<file path="src/rtl/section_input.sv">
// ---------------------------------------------------------------------------
// section_input
//   Serial receive stage of the USRT link. Samples one bit of rxd per
//   usrt_pedge strobe while cts is high, assembles LSB-first 8- or 16-bit
//   words, and hands each completed word to a one-word holding register with
//   a valid/ready handshake. Aborted frames pulse frame_err; words dropped
//   because the holding register is still full set the sticky overrun flag.
//
// Ports
//   clk         system clock, rising edge
//   rst         asynchronous active-high reset
//   usrt_pedge  one-cycle bit strobe
//   size_flag   word length for the next word: 1 = 16 bits, 0 = 8 bits
//   cts         frame enable from the transmitter
//   rxd         serial data, LSB first
//   data        received word (8-bit words zero-extended)
//   data_valid  holding register full
//   data_ready  consumer accepts data when data_valid && data_ready
//   frame_err   one-cycle pulse after a partial word is aborted
//   overrun     sticky: a completed word was dropped
//   busy        a word is partially received
// ---------------------------------------------------------------------------
module section_input #(
  parameter int WORD_MAX = 16
) (
  input  logic                clk,
  input  logic                rst,
  input  logic                usrt_pedge,
  input  logic                size_flag,
  input  logic                cts,
  input  logic                rxd,
  output logic [WORD_MAX-1:0] data,
  output logic                data_valid,
  input  logic                data_ready,
  output logic                frame_err,
  output logic                overrun,
  output logic                busy
);

  localparam int IDX_W = $clog2(WORD_MAX);

  typedef enum logic {
    IDLE = 1'b0,
    RECV = 1'b1
  } state_t;

  state_t              state_q;
  logic [4:0]          count_q;
  logic                len16_q;   // latched word length for the current word
  logic [WORD_MAX-1:0] shift_q;

  logic                sample;
  logic [4:0]          last_idx;
  logic                word_done;
  logic [WORD_MAX-1:0] word_next;

  assign sample    = cts && usrt_pedge;
  assign last_idx  = len16_q ? 5'd15 : 5'd7;
  assign word_done = (state_q == RECV) && sample && (count_q == last_idx);
  assign busy      = (state_q == RECV);

  // The word as it looks once the current rxd bit is placed at position
  // count; used both to update the shifter and to load the holding register
  // on the completing strobe.
  always_comb begin
    // NOTE: every always_comb output gets a default first so no path leaves
    // it unassigned, which would otherwise infer a latch.
    word_next                       = shift_q;
    word_next[count_q[IDX_W-1:0]]   = rxd;
  end

  // Receive sequencer: bit counter, shifter and frame_err pulse.
  always_ff @(posedge clk or posedge rst) begin
    // NOTE: sequential state uses non-blocking assignments so every register
    // sees the pre-edge values of the others regardless of statement order.
    if (rst) begin
      state_q   <= IDLE;
      count_q   <= 5'd0;
      len16_q   <= 1'b0;
      shift_q   <= '0;
      frame_err <= 1'b0;
    end else begin
      frame_err <= 1'b0;
      unique case (state_q)
        IDLE: begin
          if (sample) begin
            // Clearing the shifter here is what zero-extends 8-bit words.
            shift_q    <= '0;
            shift_q[0] <= rxd;
            len16_q    <= size_flag;
            count_q    <= 5'd1;
            state_q    <= RECV;
          end
        end
        RECV: begin
          if (!cts) begin
            // cts low wins over a coincident strobe: the bit is not taken.
            state_q   <= IDLE;
            count_q   <= 5'd0;
            frame_err <= 1'b1;
          end else if (usrt_pedge) begin
            shift_q <= word_next;
            if (word_done) begin
              count_q <= 5'd0;
              state_q <= IDLE;
            end else begin
              count_q <= count_q + 5'd1;
            end
          end
        end
        default: state_q <= IDLE;
      endcase
    end
  end

  // One-word holding register. A completion coinciding with a consumer
  // accept replaces the word in place; only a completion into a full,
  // unaccepted register drops the word.
  always_ff @(posedge clk or posedge rst) begin
    if (rst) begin
      data       <= '0;
      data_valid <= 1'b0;
      overrun    <= 1'b0;
    end else begin
      if (word_done) begin
        if (!data_valid || data_ready) begin
          data       <= word_next;
          data_valid <= 1'b1;
        end else begin
          overrun <= 1'b1;
        end
      end else if (data_valid && data_ready) begin
        data_valid <= 1'b0;
      end
    end
  end

endmodule

</file>
<file path="config.mk">
export PLATFORM = asap7
export DESIGN_NAME = section_input
export DESIGN_NICKNAME = d
export VERILOG_FILES = /design/src/rtl/section_input.sv
export SDC_FILE = /design/constraint.sdc
export NUM_CORES = 1
export LEC_CHECK = 0
export BUFFER_PORTS_ARGS = -buffer_cell BUFx2_ASAP7_75t_R
export CORE_AREA = 1 1 12.4 9.8
export CORNER = WC
export DETAILED_ROUTE_END_ITERATION = 7
export DIE_AREA = 0 0 13.4 10.8
export GPL_TIMING_DRIVEN = 0
export MAX_ROUTING_LAYER = M5
export PLACE_DENSITY_LB_ADDON = 0.1
export SYNTH_ARGS = -nofsm -noshare
export SYNTH_HDL_FRONTEND = slang
export SYNTH_SLANG_ARGS = --single-unit
</file>
<file path="constraint.sdc">
# times in ps, capacitances in fF
create_clock -name clk -period 469 [get_ports clk]
set_input_delay 23.45 -clock clk [delete_from_list [all_inputs] [get_ports clk]]
set_output_delay 23.45 -clock clk [all_outputs]
set_load 3 [all_outputs]
</file>
<file path="asap7_excerpts/config.mk">
# Some lines of asap7/config.mk
# A value set with ?= is a default, which the design's own settings replace.
export DONT_USE_CELLS          = *x1p*_ASAP7* *xp*_ASAP7*
export DONT_USE_CELLS          += SDF* ICG*
export IO_PLACER_H             ?= M4
export IO_PLACER_V             ?= M5
export PLACE_DENSITY ?= 0.60
export MIN_ROUTING_LAYER       ?= M2
export MIN_CLK_ROUTING_LAYER   ?= M4
export MAX_ROUTING_LAYER       ?= M7
</file>
<file path="asap7_excerpts/tech.lef">
# Some lines of asap7/lef/asap7_tech_1x_201209.lef
LAYER M1
  TYPE ROUTING ;
  DIRECTION VERTICAL ;
  PITCH 0.036 ;
  WIDTH 0.018 ;
END M1
LAYER M2
  TYPE ROUTING ;
  DIRECTION HORIZONTAL ;
  WIDTH 0.018 ;
  PITCH 0.045 0.036 ;
END M2
LAYER M3
  TYPE ROUTING ;
  DIRECTION VERTICAL ;
  PITCH 0.036 ;
  WIDTH 0.018 ;
END M3
LAYER M4
  TYPE ROUTING ;
  DIRECTION HORIZONTAL ;
  PITCH 0.048 ;
  WIDTH 0.024 ;
END M4
LAYER M5
  TYPE ROUTING ;
  DIRECTION VERTICAL ;
  PITCH 0.048 ;
  WIDTH 0.024 ;
END M5
LAYER M6
  TYPE ROUTING ;
  DIRECTION HORIZONTAL ;
  PITCH 0.064 ;
  WIDTH 0.032 ;
END M6
LAYER M7
  TYPE ROUTING ;
  DIRECTION VERTICAL ;
  PITCH 0.064 ;
  WIDTH 0.032 ;
  TYPE ROUTING ;
  DIRECTION VERTICAL ;
END M7
# Some lines of asap7/lef/asap7sc7p5t_28_R_1x_220121a.lef
SITE asap7sc7p5t
  CLASS CORE ;
  SIZE 0.054 BY 0.270 ;
END asap7sc7p5t
</file>
<file path="asap7_excerpts/setRC.tcl">
# Some lines of asap7/setRC.tcl
# Resistance in kohm and capacitance in fF, per um of wire. Final timing uses extracted values instead.
set_layer_rc -layer M2 -resistance 4.62311E-02 -capacitance 1.84542E-01
set_layer_rc -layer M3 -resistance 3.63251E-02 -capacitance 1.53955E-01
set_layer_rc -layer M4 -resistance 2.03083E-02 -capacitance 1.89434E-01
set_layer_rc -layer M5 -resistance 1.93005E-02 -capacitance 1.71593E-01
set_layer_rc -layer M6 -resistance 1.18619E-02 -capacitance 1.76146E-01
set_layer_rc -layer M7 -resistance 1.25311E-02 -capacitance 1.47030E-01
set_wire_rc -signal -resistance 3.23151E-02 -capacitance 1.73323E-01
set_wire_rc -clock -resistance 5.13971E-02 -capacitance 1.44549E-01
</file>
<file path="asap7_excerpts/cells.lib">
/* An excerpt, not the whole library; the values are those that the flow read. It holds, for a
   selection of cell families, the type with the most instances after synthesis (run 1). It also
   covers part of the worst setup path after synthesis (run 1). Some of that path's arcs have their
   delay table, with only the index points near the path's slews and loads. Of an arc's conditions,
   only those that set its delay on the path are kept. All files have the units and conditions of
   the first. Other cells, attributes and tables are omitted. */
/* asap7/lib/NLDM/asap7sc7p5t_AO_RVT_SS_nldm_211120.lib.gz */
library (asap7sc7p5t_AO_RVT_SS_nldm_211120) {
  delay_model : table_lookup;
  capacitive_load_unit (1,ff);
  leakage_power_unit : "1pW";
  time_unit : "1ps";
  voltage_unit : "1V";
  nom_temperature : 100;
  nom_voltage : 0.63;
  operating_conditions (PVT_0P63V_100C) {
    process : 1;
    temperature : 100;
    voltage : 0.63;
  }
  lu_table_template (delay_template_7x7_x1) {
    variable_1 : input_net_transition;
    variable_2 : total_output_net_capacitance;
  }
  cell (AO21x1_ASAP7_75t_R) {
    area : 0.08748;
    leakage_power () {
      value : 1595.57;
    }
    pin (Y) {
      direction : output;
      function : "(A1 * A2) + (B)";
      timing () {
        related_pin : "B";
        timing_sense : positive_unate;
        timing_type : combinational;
        when : "(!A1 * A2)";
        cell_fall (delay_template_7x7_x1) {
          index_1 ("20, 40, 80");
          index_2 ("0.72, 1.44");
          values ( \
            "34.9007, 39.5338", \
            "39.6074, 44.2429", \
            "46.4002, 51.3717" \
          );
        }
      }
    }
    pin (A1) {
      direction : input;
      capacitance : 0.514506;
      rise_capacitance : 0.514506;
      fall_capacitance : 0.50706;
    }
    pin (A2) {
      direction : input;
      capacitance : 0.528252;
      rise_capacitance : 0.528014;
      fall_capacitance : 0.528252;
    }
    pin (B) {
      direction : input;
      capacitance : 0.529141;
      rise_capacitance : 0.525341;
      fall_capacitance : 0.529141;
    }
  }
}
/* asap7/lib/NLDM/asap7sc7p5t_INVBUF_RVT_SS_nldm_220122.lib.gz */
library (asap7sc7p5t_INVBUF_RVT_SS_nldm_211120) {
  lu_table_template (delay_template_7x7_x1) {
    variable_1 : input_net_transition;
    variable_2 : total_output_net_capacitance;
  }
  cell (BUFx6f_ASAP7_75t_R) {
    area : 0.1458;
    pin (Y) {
      direction : output;
      function : "A";
      timing () {
        related_pin : "A";
        timing_sense : positive_unate;
        timing_type : combinational;
        cell_fall (delay_template_7x7_x1) {
          index_1 ("40, 80, 160");
          index_2 ("2.88, 5.76, 11.52");
          values ( \
            "35.6888, 39.0962, 44.7122", \
            "45.8207, 49.4843, 55.4354", \
            "59.1864, 63.2342, 69.599" \
          );
        }
      }
    }
    pin (A) {
      direction : input;
      capacitance : 1.11924;
      rise_capacitance : 1.11924;
      fall_capacitance : 1.11802;
    }
  }
  cell (INVx1_ASAP7_75t_R) {
    area : 0.04374;
    leakage_power () {
      value : 707.158;
    }
    pin (Y) {
      direction : output;
      function : "!A";
    }
    pin (A) {
      direction : input;
      capacitance : 0.578766;
      rise_capacitance : 0.578766;
      fall_capacitance : 0.578112;
    }
  }
}
/* asap7/lib/NLDM/asap7sc7p5t_OA_RVT_SS_nldm_211120.lib.gz */
library (asap7sc7p5t_OA_RVT_SS_nldm_211120) {
  cell (OA21x2_ASAP7_75t_R) {
    area : 0.10206;
    leakage_power () {
      value : 2495.68;
    }
    pin (Y) {
      direction : output;
      function : "(A1 * B) + (A2 * B)";
    }
    pin (A1) {
      direction : input;
      capacitance : 0.513005;
      rise_capacitance : 0.508331;
      fall_capacitance : 0.513005;
    }
    pin (A2) {
      direction : input;
      capacitance : 0.542924;
      rise_capacitance : 0.542924;
      fall_capacitance : 0.542145;
    }
    pin (B) {
      direction : input;
      capacitance : 0.531608;
      rise_capacitance : 0.531608;
      fall_capacitance : 0.525547;
    }
  }
}
/* asap7/lib/NLDM/asap7sc7p5t_SEQ_RVT_SS_nldm_220123.lib */
library (asap7sc7p5t_SEQ_RVT_SS_nldm_220123) {
  lu_table_template (delay_template_7x7) {
    variable_1 : input_net_transition;
    variable_2 : total_output_net_capacitance;
  }
  cell (DFFASRHQNx1_ASAP7_75t_R) {
    area : 0.37908;
    leakage_power () {
      value : 4004.39;
    }
    pin (QN) {
      direction : output;
      function : "IQN";
      timing () {
        related_pin : "CLK";
        timing_sense : non_unate;
        timing_type : rising_edge;
        cell_fall (delay_template_7x7) {
          index_1 ("5, 10");
          index_2 ("1.44, 2.88");
          values ( \
            "89.6984, 103.894", \
            "91.5516, 105.75" \
          );
        }
      }
    }
    pin (CLK) {
      direction : input;
      capacitance : 0.433982;
      rise_capacitance : 0.433982;
      fall_capacitance : 0.433396;
    }
    pin (D) {
      direction : input;
      capacitance : 0.527811;
      rise_capacitance : 0.527811;
      fall_capacitance : 0.521693;
    }
    pin (RESETN) {
      direction : input;
      capacitance : 0.704025;
      rise_capacitance : 0.704025;
      fall_capacitance : 0.701066;
    }
    pin (SETN) {
      direction : input;
      capacitance : 1.02641;
      rise_capacitance : 1.02641;
      fall_capacitance : 1.0259;
    }
    ff (IQN,IQNN) {
      clear : "!SETN";
      clocked_on : "CLK";
      next_state : "!D";
      preset : "!RESETN";
    }
  }
}
/* asap7/lib/NLDM/asap7sc7p5t_SIMPLE_RVT_SS_nldm_211120.lib.gz */
library (asap7sc7p5t_SIMPLE_RVT_SS_nldm_211120) {
  lu_table_template (delay_template_7x7_x1) {
    variable_1 : input_net_transition;
    variable_2 : total_output_net_capacitance;
  }
  cell (AND2x4_ASAP7_75t_R) {
    area : 0.1458;
    pin (Y) {
      direction : output;
      function : "(A * B)";
      timing () {
        related_pin : "B";
        timing_sense : positive_unate;
        timing_type : combinational;
        cell_rise (delay_template_7x7_x1) {
          index_1 ("10, 20");
          index_2 ("2.88, 5.76, 11.52");
          values ( \
            "28.371, 33.9928, 43.9533", \
            "31.7077, 37.3114, 47.2811" \
          );
        }
      }
    }
    pin (A) {
      direction : input;
      capacitance : 0.952813;
      rise_capacitance : 0.952813;
      fall_capacitance : 0.933266;
    }
    pin (B) {
      direction : input;
      capacitance : 0.914873;
      rise_capacitance : 0.914334;
      fall_capacitance : 0.914873;
    }
  }
  cell (OR4x1_ASAP7_75t_R) {
    area : 0.10206;
    pin (Y) {
      direction : output;
      function : "(A) + (B) + (C) + (D)";
      timing () {
        related_pin : "C";
        timing_sense : positive_unate;
        timing_type : combinational;
        cell_fall (delay_template_7x7_x1) {
          index_1 ("5, 10, 20");
          index_2 ("2.88, 5.76, 11.52");
          values ( \
            "72.2673, 88.9718, 118.536", \
            "73.2411, 89.9646, 119.531", \
            "75.1061, 91.827, 121.428" \
          );
        }
      }
    }
    pin (A) {
      direction : input;
      capacitance : 0.553988;
      rise_capacitance : 0.553988;
      fall_capacitance : 0.55117;
    }
    pin (B) {
      direction : input;
      capacitance : 0.50988;
      rise_capacitance : 0.503481;
      fall_capacitance : 0.50988;
    }
    pin (C) {
      direction : input;
      capacitance : 0.505853;
      rise_capacitance : 0.497947;
      fall_capacitance : 0.505853;
    }
    pin (D) {
      direction : input;
      capacitance : 0.524946;
      rise_capacitance : 0.515291;
      fall_capacitance : 0.524946;
    }
  }
  cell (XOR2x2_ASAP7_75t_R) {
    area : 0.16038;
    pin (Y) {
      direction : output;
      function : "(A * !B) + (!A * B)";
      timing () {
        related_pin : "B";
        timing_sense : negative_unate;
        timing_type : combinational;
        when : "A";
        cell_rise (delay_template_7x7_x1) {
          index_1 ("20, 40, 80");
          index_2 ("1.44, 2.88");
          values ( \
            "53.2917, 59.2748", \
            "59.9333, 65.8999", \
            "69.838, 75.7896" \
          );
        }
      }
    }
    pin (A) {
      direction : input;
      capacitance : 0.847255;
      rise_capacitance : 0.783507;
      fall_capacitance : 0.847255;
    }
    pin (B) {
      direction : input;
      capacitance : 0.901156;
      rise_capacitance : 0.901156;
      fall_capacitance : 0.893152;
    }
  }
}
</file>
; ---- Cells and area after synthesis (run 1), for the excerpt's cell types
[synth_cells_by_type]
columns = cell, n, total_area_um2
row1 = DFFASRHQNx1, 42, 15.921
row2 = INVx1, 39, 1.706
row3 = AO21x1, 33, 2.887
row4 = OA21x2, 25, 2.552
row5 = OR4x1, 12, 1.225
row6 = AND2x4, 2, 0.292
row7 = XOR2x2, 1, 0.160
row8 = BUFx6f, 1, 0.146
row9 = types not in the excerpt (26), 91, 9.492
row10 = all cells, 246, 34.380

; ---- Worst setup path after synthesis (run 1), arc by arc
; No wires, ideal clock.
[synth_path_start]
path_kind = reg2reg
launch_clk_at_ps = 0.0
[synth_path_arcs]
columns = cell, pins, edge_in_out, input_slew_ps, output_load_fF, cell_delay_ps, t_out_ps
row1 = DFFASRHQNx1, CLK->QN, rise->fall, 0.0, 2.27, 96.0, 96.0
row2 = BUFx6f, A->Y, fall->fall, 53.7, 5.88, 42.8, 138.8
row3 = OR4x1, C->Y, fall->fall, 18.6, 3.87, 80.6, 219.4
row4 = AO21x1, B->Y, fall->fall, 54.0, 1.40, 46.4, 265.8
row5 = XOR2x2, B->Y, fall->rise, 22.5, 0.91, 51.9, 317.8
row6 = AND2x4, B->Y, rise->rise, 16.5, 0.53, 26.0, 343.7
[synth_capture]
t_arrival_ps = 343.7
required_ps = 435.8
setup_slack_ps = 92.1

==> impl_results.md, run 1 <==
* P per Cell Area at about 3500 nW/um^2
* Initial Util at 35.09%
* Initial DRC count at 44
* Critical Path RT at 524 ps
* Fin crit share at 85.15%
* # IOs at 27
* Die Span Y at about 11 um
* Max Slew Vio Count at 0
* Tmin final at 399.4 ps
* Routability congestion estimate at 0.5623
* Drt drc at 0
* Total number of vias at 2,492
* R2r setup slk at 70 ps
* Synth cell types at 34
* Max IR drop VDD at 1.203 mV
* Clock latency at the later pin of the worst-skew pair at around 81 ps
* Min-delay src: data_ready
* Pleak at 462.2 nW
* Cell Area, Synth at 34.38 um^2
* Routed vias/inst at 6.309
* Cells after synthesis at 246
* RSZ-0062 raised after global routing: false
* Setup TNS at 0 ps
* Flop and latch count out of synthesis at 42
* Inserted Diodes at 0
* Critical Path AT at approximately 450 ps
* Synth area leader: DFFASRHQNx1
* DRT Pass-1 Iters at 4
* Synth warn at 1
* Hold Path Class: input pin to register
* Post-DP Area at 40.47 um^2
* Top-area cell type share of the netlist area at 46.31%
* Multi-input gate area at 15.02 um^2
* Crit-path max FO at 10
* Worst flop-to-flop path endpoint: data[5]$_DFFE_PP0P_
* Hold Path Stages at 4
* Total Wirelength at 719 um
* Sequential area share after synthesis at 46.31%
* Core area at between 90 and 100 um^2
* Startpoint Class: register
* Avg WL per Cell at 1.820 um
* PortBufs at 26
* Final hold vios at 0
* Reg2Reg Depth at 5
* Final instance area at 42.02 um^2
* Max Cap Viol at 0
* Worst-margin pin slew at 112.9 ps
* Sink Count at 42
* Post-Synthesis Mean Instance Area at 0.1398 um^2
* H-tree Lvls at 2
* Total CTS buffers at 5
* Pin count of the biggest net entering global routing at 21
* Clock skew at 4.322 ps
* Slew Limit Headroom at 64.71%
* Layout area overhead at 22.22%
* TritonCTS clock tree: done
* First-pass GRT wire length at ~1.2 mm
* Crit. End Element: register
* FILL cells at 527
* Vias in the first global route at approximately 2,300
* Top_reg_cell synth: DFFASRHQNx1
* Commonest cells after routing, fill and taps aside: 44 x BUFx2, 42 x DFFASRHQNx1, 42 x TIEHIx1
* Worst R2R Start: count_q[3]$_DFFE_PP0P_
* Die area at 144.7 um^2
* Synth top area cells: DFFASRHQNx1 46%, AO21x1 8.4%, OA21x2 7.4%
* Grt total ovfl at 0
* Critical path type: register to register
* Outcome: complete, no violations
* Total track usage at 8.367%
* Final net count at roughly 340
* Die width at 13.40 um
* CTS Root Cell: BUFx4
* Clk pin slew, worst setup/hold paths at 35 ps
* Post-DP HPWL at 522.7 um
* Worst Hold End: overrun$_DFFE_PP0P_
* Clock Path Buffers at 2
* Most common cell after layout, fill and taps aside: BUFx2
* Peak Freq at between 2 and 3 GHz
* Ys async rst share at 100.0%
* Post-CTS Resized at 0
* Share of cells above drive strength 1 at 30.21%
* Setup violators final at 0
* ANT nets after route at 0
* # rows at 32
* Register area at 15.92 um^2
==> cells by family (layout without fill, tap and decap cells) <==
group                  after synthesis  in the layout  synth area share [%]
buffers and inverters               59            103                 9.881
AND/OR/NAND/NOR                     60             60                 17.94
other                                1             42                0.1272
AO/OA/AOI/OAI                       82             82                 24.77
flip-flops                          42             42                 46.31
XOR/XNOR                             2              2                0.9754
==> layout make-up <==
cell class,count,share of cell area [%]
Sequential cell,42,37.89
Multi-Input combinational cell,144,35.74
Timing Repair Buffer,36,7.148
Inverter,41,4.476
Tap cell,64,4.441
Tie cell,42,4.372
Buffer,18,3.643
Clock buffer,8,2.290
==> power breakdown <==
part / internal [mW] / total (mW) / switching, mW
registers: 0.0526 / 0.0549 / 0.00218
logic: 0.0146 / 0.0374 / 0.0224
clock network: 0.0293 / 0.0557 / 0.0264
total: 0.0965 / 0.148 / 0.0510
==> critical path: stages (launching register included) <==
cell and delay [ps]:
DFFASRHQNx1 125, XNOR2x1 52, AND5x2 75, BUFx3 52, AO21x1 34, OA21x2 32
==> cells in the mapped netlist, drive strengths merged, types with 4 or more instances <==
master      n
DFFASRHQN  42
BUF        18
NAND2      12
OA21       25
AND4       10
INV        41
AO22       11
OAI21       5
OR3         4
OR4        12
AND5        5
AO21       33
AND3        5
NOR2        4
==> through the flow <==
stage	total power, mW	utilization [%]	hold WS (ps)	setup slack [ps]	cells
after floorplan	0.08551	-	33.91	92.05	287
after global placement	0.09155	40.76	63.72	75.51	377
after detailed placement	0.09261	41.31	37.78	71.49	379
after CTS	0.1493	42.89	0.4757	67.73	395
after global routing	0.1538	42.89	2.297	56.78	395
final	0.1479	42.89	3.632	69.64	395
==> metal layers <==
metal / GRT usage [%] / up-vias / wire length, um
M1: - / 973 / -
M2: 16.18 / 1421 / 350
M3: 11.72 / 79 / 313
M4: 2.096 / 19 / 38
M5: 1.447 / 0 / 17
M6: - / 0 / 0
M7: - / - / 0
==> what timing repair did <==
action / CTS / global route
setup buffers: 0 / 0
hold buffers: 8 / 0
endpoints found under the hold margin: 49 / 0
==> how the worst max path moves through the flow <==
| stage | from | end | slack, ps |
|---|---|---|---|
| 4_1_cts | count_q[3]$_DFFE_PP0P_ | data[3]$_DFFE_PP0P_ | 68 |
| 3_3_place_gp | count_q[3]$_DFFE_PP0P_ | data[3]$_DFFE_PP0P_ | 76 |
| 3_5_place_dp | count_q[3]$_DFFE_PP0P_ | data[3]$_DFFE_PP0P_ | 71 |
| 6_report | count_q[3]$_DFFE_PP0P_ | data[5]$_DFFE_PP0P_ | 70 |
| 5_1_grt | count_q[3]$_DFFE_PP0P_ | data[3]$_DFFE_PP0P_ | 57 |
| 2_1_floorplan | count_q[2]$_DFFE_PP0P_ | count_q[4]$_DFFE_PP0P_ | 92 |
==> state kept, by name, summed over array words and instances, names as in the netlist <==
name,cells
busy,1
count_q,5
overrun,1
data_valid,1
frame_err,1
len16_q,1
shift_q,16
data,16
Power figures use the tool's default switching activity.
==> inputs of run 2 (changes only) <==
Settings changed: REMOVE_ABC_BUFFERS set to 1.
==> run 2 against run 1 <==
  * Via count increased by 1.5%
  * Final cell count shrank 1.5%
  * Clock-buffer cell count fell by 1
  * Highest routed layer unchanged
  * Setup slack got worse by 26 ps
  * Combinational power rose by 4%
  * Register-to-register slack worse by 26 ps
  * Largest power group is now registers
  * Non-clock buffer count down 5
  * Maximum frequency is 6.1% lower
  * Sequential power about the same
==> impl_results.md, run 2 (synthesis results as in run 1) <==
* RSZ-0062 raised after global routing: false
* Max IR drop VDD at 1.028 mV
* Drt drc at 0
* TritonCTS clock tree: done
* Startpoint Class: register
* Reg2Reg Depth at 5
* Inserted Diodes at 0
* Total number of vias at 2,529
* Avg WL per Cell at 1.920 um
* Routed vias/inst at 6.501
* Crit-path max FO at 12
* CP max stage delay at 113 ps
* Routability congestion estimate at roughly 0.54
* Sink Count at 42
* Crit. End Element: register
* Final net count at 332
* Crit-path cells: BUFx2, OR4x1, AO21x1, XOR2x2, AND2x4
* Initial Util at 35.09%
* First-pass GRT wire length at 1.178 mm
* Critical Path RT at ~530 ps
* Clock latency at the later pin of the worst-skew pair at 82 ps
* Core area at a little under 100 um^2
* Die width at 13.40 um
* FILL cells at about 540
* Outcome: complete, no violations
* Total CTS buffers at 5
* Slew Limit Headroom at about two fifths
* Peak Freq at 2.351 GHz
* Min-delay src: cts
* Worst slack, placed at -105.5 ps
* Vias in the first global route at 2,309
* Clock skew at 5.432 ps
* P per Cell Area at 3336 nW/um^2
* Max Cap Viol at 0
* Critical-path top delay cell: DFFASRHQNx1
* Hold Path Stages at 3
* Tmin final at 425.4 ps
* PortBufs at 26
* Total Wirelength at 747 um
* Layout area overhead at 20.31%
* Max Slew Vio Count at 0
* Worst R2R Start: count_q[3]$_DFFE_PP0P_
* Commonest cells after routing, fill and taps aside: 43 x BUFx2, 42 x DFFASRHQNx1, 42 x TIEHIx1
* Final hold vios at 0
* H-tree Lvls at 2
* DRT Pass-1 Iters at 2
* Grt total ovfl at 0
* Clk pin slew, worst setup/hold paths at around 36 ps
* Share of cells above drive strength 1 at a little under 30%
* Hold_ws at ~8.5 ps
* Setup violators final at 0
* Worst setup margin at about 44 ps
* Top Registers: data (16), shift_q (16), count_q (5)
* # rows at 32
* Post-DP HPWL at about 460 um
* Total track usage at under 10%
* Pin count of the biggest net entering global routing at 22
* CTS Root Cell: BUFx4
* Most common cell after layout, fill and taps aside: BUFx2
* Pleak at 443.2 nW
* Fin crit share at 90.71%
* # IOs at 27
* Initial DRC count at between 70 and 80
* Worst Setup SP: count_q[3]$_DFFE_PP0P_
* Hold Path Class: input pin to register
* Die area at 144.7 um^2
* Clock Path Buffers at 2
* Critical path type: register to register
* ANT nets after route at 0
* Worst-margin pin slew at around 190 ps
* Die Span Y at between 10 and 15 um
* Critical Path AT at roughly 480 ps
* Post-CTS Resized at 0
==> run 2: changes by cell type in the layout (fill, tap and decap cells not counted) <==
cell / previous run / this run
BUFx8: 1 / 0
BUFx10: 1 / 0
BUFx12: 0 / 1
BUFx12f: 2 / 0
BUFx6f: 1 / 5
BUFx2: 44 / 43
BUFx3: 7 / 0
BUFx4f: 1 / 2
==> run 2: worst paths after layout <==
check	slack [ps]	endpoint
min in group asynchronous	17	overrun$_DFFE_PP0P_
max reg2reg	44	count_q[4]$_DFFE_PP0P_
max	44	count_q[4]$_DFFE_PP0P_
max in group asynchronous	338	data[10]$_DFFE_PP0P_
min	8	count_q[1]$_DFFE_PP0P_
min reg2reg	86	shift_q[15]$_DFFE_PP0P_
==> run 2: timing repair <==
item,4_1_cts,5_1_grt
gates cloned,0,0
hold buffers,8,1
setup buffers,8,3
endpoints found under the hold margin,26,1
endpoints found under the setup margin,28,16
==> run 2: metal layers <==
layer / global-route usage (%) / vias to the layer above / wire (um)
M1: - / 962 / -
M2: 17.23 / 1455 / 363
M3: 11.67 / 92 / 325
M4: 1.931 / 20 / 40
M5: 1.658 / 0 / 18
M6: - / 0 / 0
M7: - / - / 0
==> run 2: final cells by class <==
type                            instances  area [um^2]  share of cell area [%]
Tie cell                               42        1.837                   4.441
Inverter                               41        1.881                   4.547
Clock buffer                            7       0.6561                   1.586
Tap cell                               64        1.866                   4.512
Timing Repair Buffer                   49        4.184                   10.12
Multi-Input combinational cell        144        15.02                   36.31
Sequential cell                        42        15.92                   38.49
==> run 2: where the power goes <==
| group | leakage, nW | internal, mW | switching, mW |
|---|---|---|---|
| Combinational | 354 | 0.0150 | 0.0237 |
| Clock | 10.1 | 0.0184 | 0.0258 |
| Sequential | 79.1 | 0.0527 | 0.00205 |
| Total | 443 | 0.0860 | 0.0516 |
==> run 2: per-stage QoR <==
stage	cell area, um^2	utilization (%)	power [mW]	instances	setup TNS [ps]
after global routing	41.36	42.22	0.1431	389	0
after CTS	41.00	41.85	0.1378	385	0
final	41.36	42.22	0.1380	389	0
after global placement	38.40	39.20	0.08870	359	-1986
after floorplan	34.64	-	0.08229	269	-299.3
after detailed placement	38.94	39.75	0.08976	362	-1852
==> run 2: worst max-delay path: cells and delay by family (launching register included) <==
kind            cells  cell delay [ps]
simple gates        2              117
flops               1              113
buf+inv             1               68
xor+xnor            1               54
compound gates      1               49
==> inputs of run 3 (changes only) <==
Settings changed: ABC_AREA set to 1, CORE_AREA 1 1 12.4 9.8 to 1 1 13 10.2, DIE_AREA 0 0 13.4 10.8 to 0 0 14 11.2.
==> run 3 against run 2 <==
  * Via count decreased by 5.3%
  * First-iteration DRC count shrank 40%
  * Clock power about the same
  * Global-route usage fell by 1.1 points
  * Largest power group unchanged
  * Highest routed layer unchanged
==> impl_results.md, run 3 <==
* RSZ-0062 raised after global routing: false
* Tmin final at 425.1 ps
* Hold Path Class: input pin to async pin
* Cell Area, Synth at approximately 38 um^2
* Synth top cells by count: 42 x DFFASRHQNx1, 35 x NAND2x1, 35 x NOR2x1, 34 x INVx1, 27 x OAI21x1
* Vias in the first global route at 2,323
* Synth cell types at 25
* Worst R2R Start: count_q[3]$_DFFE_PP0P_
* Clock share of power at approximately 30%
* Routability congestion estimate at 0.5726
* Setup TNS at 0 ps
* # rows at 33
* Avg WL per Cell at 1.673 um
* Final net count at 354
* First-pass GRT wire length at 1.135 mm
* Peak Freq at between 2 and 2.5 GHz
* Crit-path cells: XNOR2x1, NAND3x2, OAI21x1, NAND2x2
* Inserted Diodes at 0
* Fin cells at 413
* ANT nets after route at 0
* Fin crit share at between 90% and 100%
* Hold_ws at 13.45 ps
* Initial DRC count at 43
* Combinational power share at 27.3%
* Critical-path top delay cell: DFFASRHQNx1
* CTS Root Cell: BUFx4
* Slew Limit Headroom at 30.75%
* Net Sw Power at about 0.056 mW
* Sequential area share after synthesis at a little over two fifths
* Post-CTS Resized at 0
* Crit. End Element: register
* H-tree Lvls at 2
* Initial Util at 35.73%
* Top-area cell type share of the netlist area at a little over two fifths
* Post-DP HPWL at 501.1 um
* Drt drc at 0
* FILL cells at 585
* Die area at 156.8 um^2
* Pint at 0.08790 mW
* Clock Path Buffers at 2
* Worst Setup SP: count_q[3]$_DFFE_PP0P_
* Multi-input gate area at between 15 and 20 um^2
* Worst setup margin at 43.86 ps
* Die width at 14 um
* P per Cell Area at 3245 nW/um^2
* Register area at 15.92 um^2
* Max IR drop VDD at 0.8779 mV
* Startpoint Class: register
* Post-Synthesis Mean Instance Area at 0.1418 um^2
* Max Slew Vio Count at 0
* Flop pwr share at a little over two fifths
* Overall Power at 0.1446 mW
* Critical Path AT at 478 ps
* Sink Count at between 40 and 50
* Max Cap Viol at 0
* Critical path type: register to register
* Switching share of power at 38.90%
* Share of cells above drive strength 1 at between 20% and 30%
* Core area at 106.3 um^2
* # IOs at 27
* TritonCTS clock tree: done
* Worst slack, placed at 8.581 ps
* Total number of vias at 2,395
* Setup violators final at 0
* CP Buf/Inv Count at 0
* Final hold vios at 0
* Commonest cells after routing, fill and taps aside: 42 x DFFASRHQNx1, 42 x TIEHIx1, 40 x BUFx2
* Critical Path RT at 522 ps
* Clk pin slew, worst setup/hold paths at about 35 ps
* Layout area overhead at 17.27%
* Total track usage at under 10%
* PortBufs at 26
* Dpl cells at 393
* Grt total ovfl at 0
* Total CTS buffers at 5
* CP max stage delay at 145 ps
* Cell with the most instances after synthesis: DFFASRHQNx1
* Family with the most delay on the worst path: flip-flops
* Synth top area cells: DFFASRHQNx1 42%, NAND2x2 8.8%, OAI21x1 8.3%
* Top_reg_cell synth: DFFASRHQNx1
* Flop and latch count out of synthesis at 42
* Synth area leader: DFFASRHQNx1
* Total Wirelength at between 600 and 700 um
* Synth warn at 1
* Clock skew at 4.484 ps
* Worst-margin pin slew at 221.6 ps
* Top Registers: data (16), shift_q (16), count_q (5)
* Die Span Y at 11.20 um
* Outcome: complete, no violations
* Ys async rst share at 100.0%
* Pleak at around 440 nW
* Clock latency at the later pin of the worst-skew pair at 81 ps
* Crit-path max FO at 17
* Routed vias/inst at 5.799
* Pin count of the biggest net entering global routing at 19
* DRT Pass-1 Iters at 3
* Cells after synthesis at 268
## run 3: repair_timing
| item | CTS | global route |
|---|---|---|
| setup buffers | 0 | 5 |
| setup endpoints to repair | 0 | 11 |
| endpoints found under the hold margin | 18 | 0 |
| hold buffers | 8 | 0 |
## run 3: cells by family after synthesis
| kind of cell | synth area share, % |
|---|---|
| AND/OR/NAND/NOR | 33.31 |
| other | 0.1151 |
| AO/OA/AOI/OAI | 17.00 |
| buffers and inverters | 7.214 |
| flip-flops | 41.90 |
| XOR/XNOR | 0.4605 |
## run 3: area by class of cell
cell class                 instances  share of cell area (%)
multi-input combinational        179                   43.29
sequential                        42                   35.73
timing repair buffer              41                   7.395
tap                               66                   4.319
tie                               42                   4.123
inverter                          36                   3.665
clock buffer                       7                   1.473
## run 3: routing by layer
metal  wire length [um]  global-route usage [%]  vias to the layer above
M4                   29                   1.933                       24
M5                   23                   1.761                        0
M2                  326                   14.09                     1351
M1                    -                       -                      949
M6                    0                       -                        0
M3                  311                   10.57                       71
M7                    0                       -                        -
## run 3: power groups by stage
stage,clock network (mW),logic (mW),registers (mW)
2_1_floorplan,0,0.0312,0.0622
3_3_place_gp,0,0.0378,0.0628
3_5_place_dp,0,0.0386,0.0627
4_1_cts,0.0457,0.0399,0.0612
5_1_grt,0.0484,0.0421,0.0614
6_report,0.0439,0.0395,0.0611
## run 3: worst reg2reg max path, delay by kind of cell (launching register included)
kind | cells | stage delay [ps]
AOI/OAI and AO/OA | 1 | 49
xor gates and xnor gates | 1 | 73
DFF | 1 | 145
and+or+nand+nor | 2 | 130
## run 3: per-stage QoR
stage / instance area, um^2 / util (%)
6_report: 44.56 / 41.90
5_1_grt: 44.56 / 41.90
4_1_cts: 44.12 / 41.49
3_5_place_dp: 42.88 / 40.33
3_3_place_gp: 42.49 / 39.96
2_1_floorplan: 38.67 / -
## run 3: path summary, 6_finish.rpt
kind,endpoint,slack (ps),depth (start not counted)
min reg2reg,shift_q[4]$_DFFE_PP0P_,82,1
max in group asynchronous,shift_q[1]$_DFFE_PP0P_,307,6
min in group clk,shift_q[0]$_DFFE_PP0P_,19,4
max reg2reg,data[8]$_DFFE_PP0P_,44,4
max,data[8]$_DFFE_PP0P_,44,4
min,data[9]$_DFFE_PP0P_,13,4
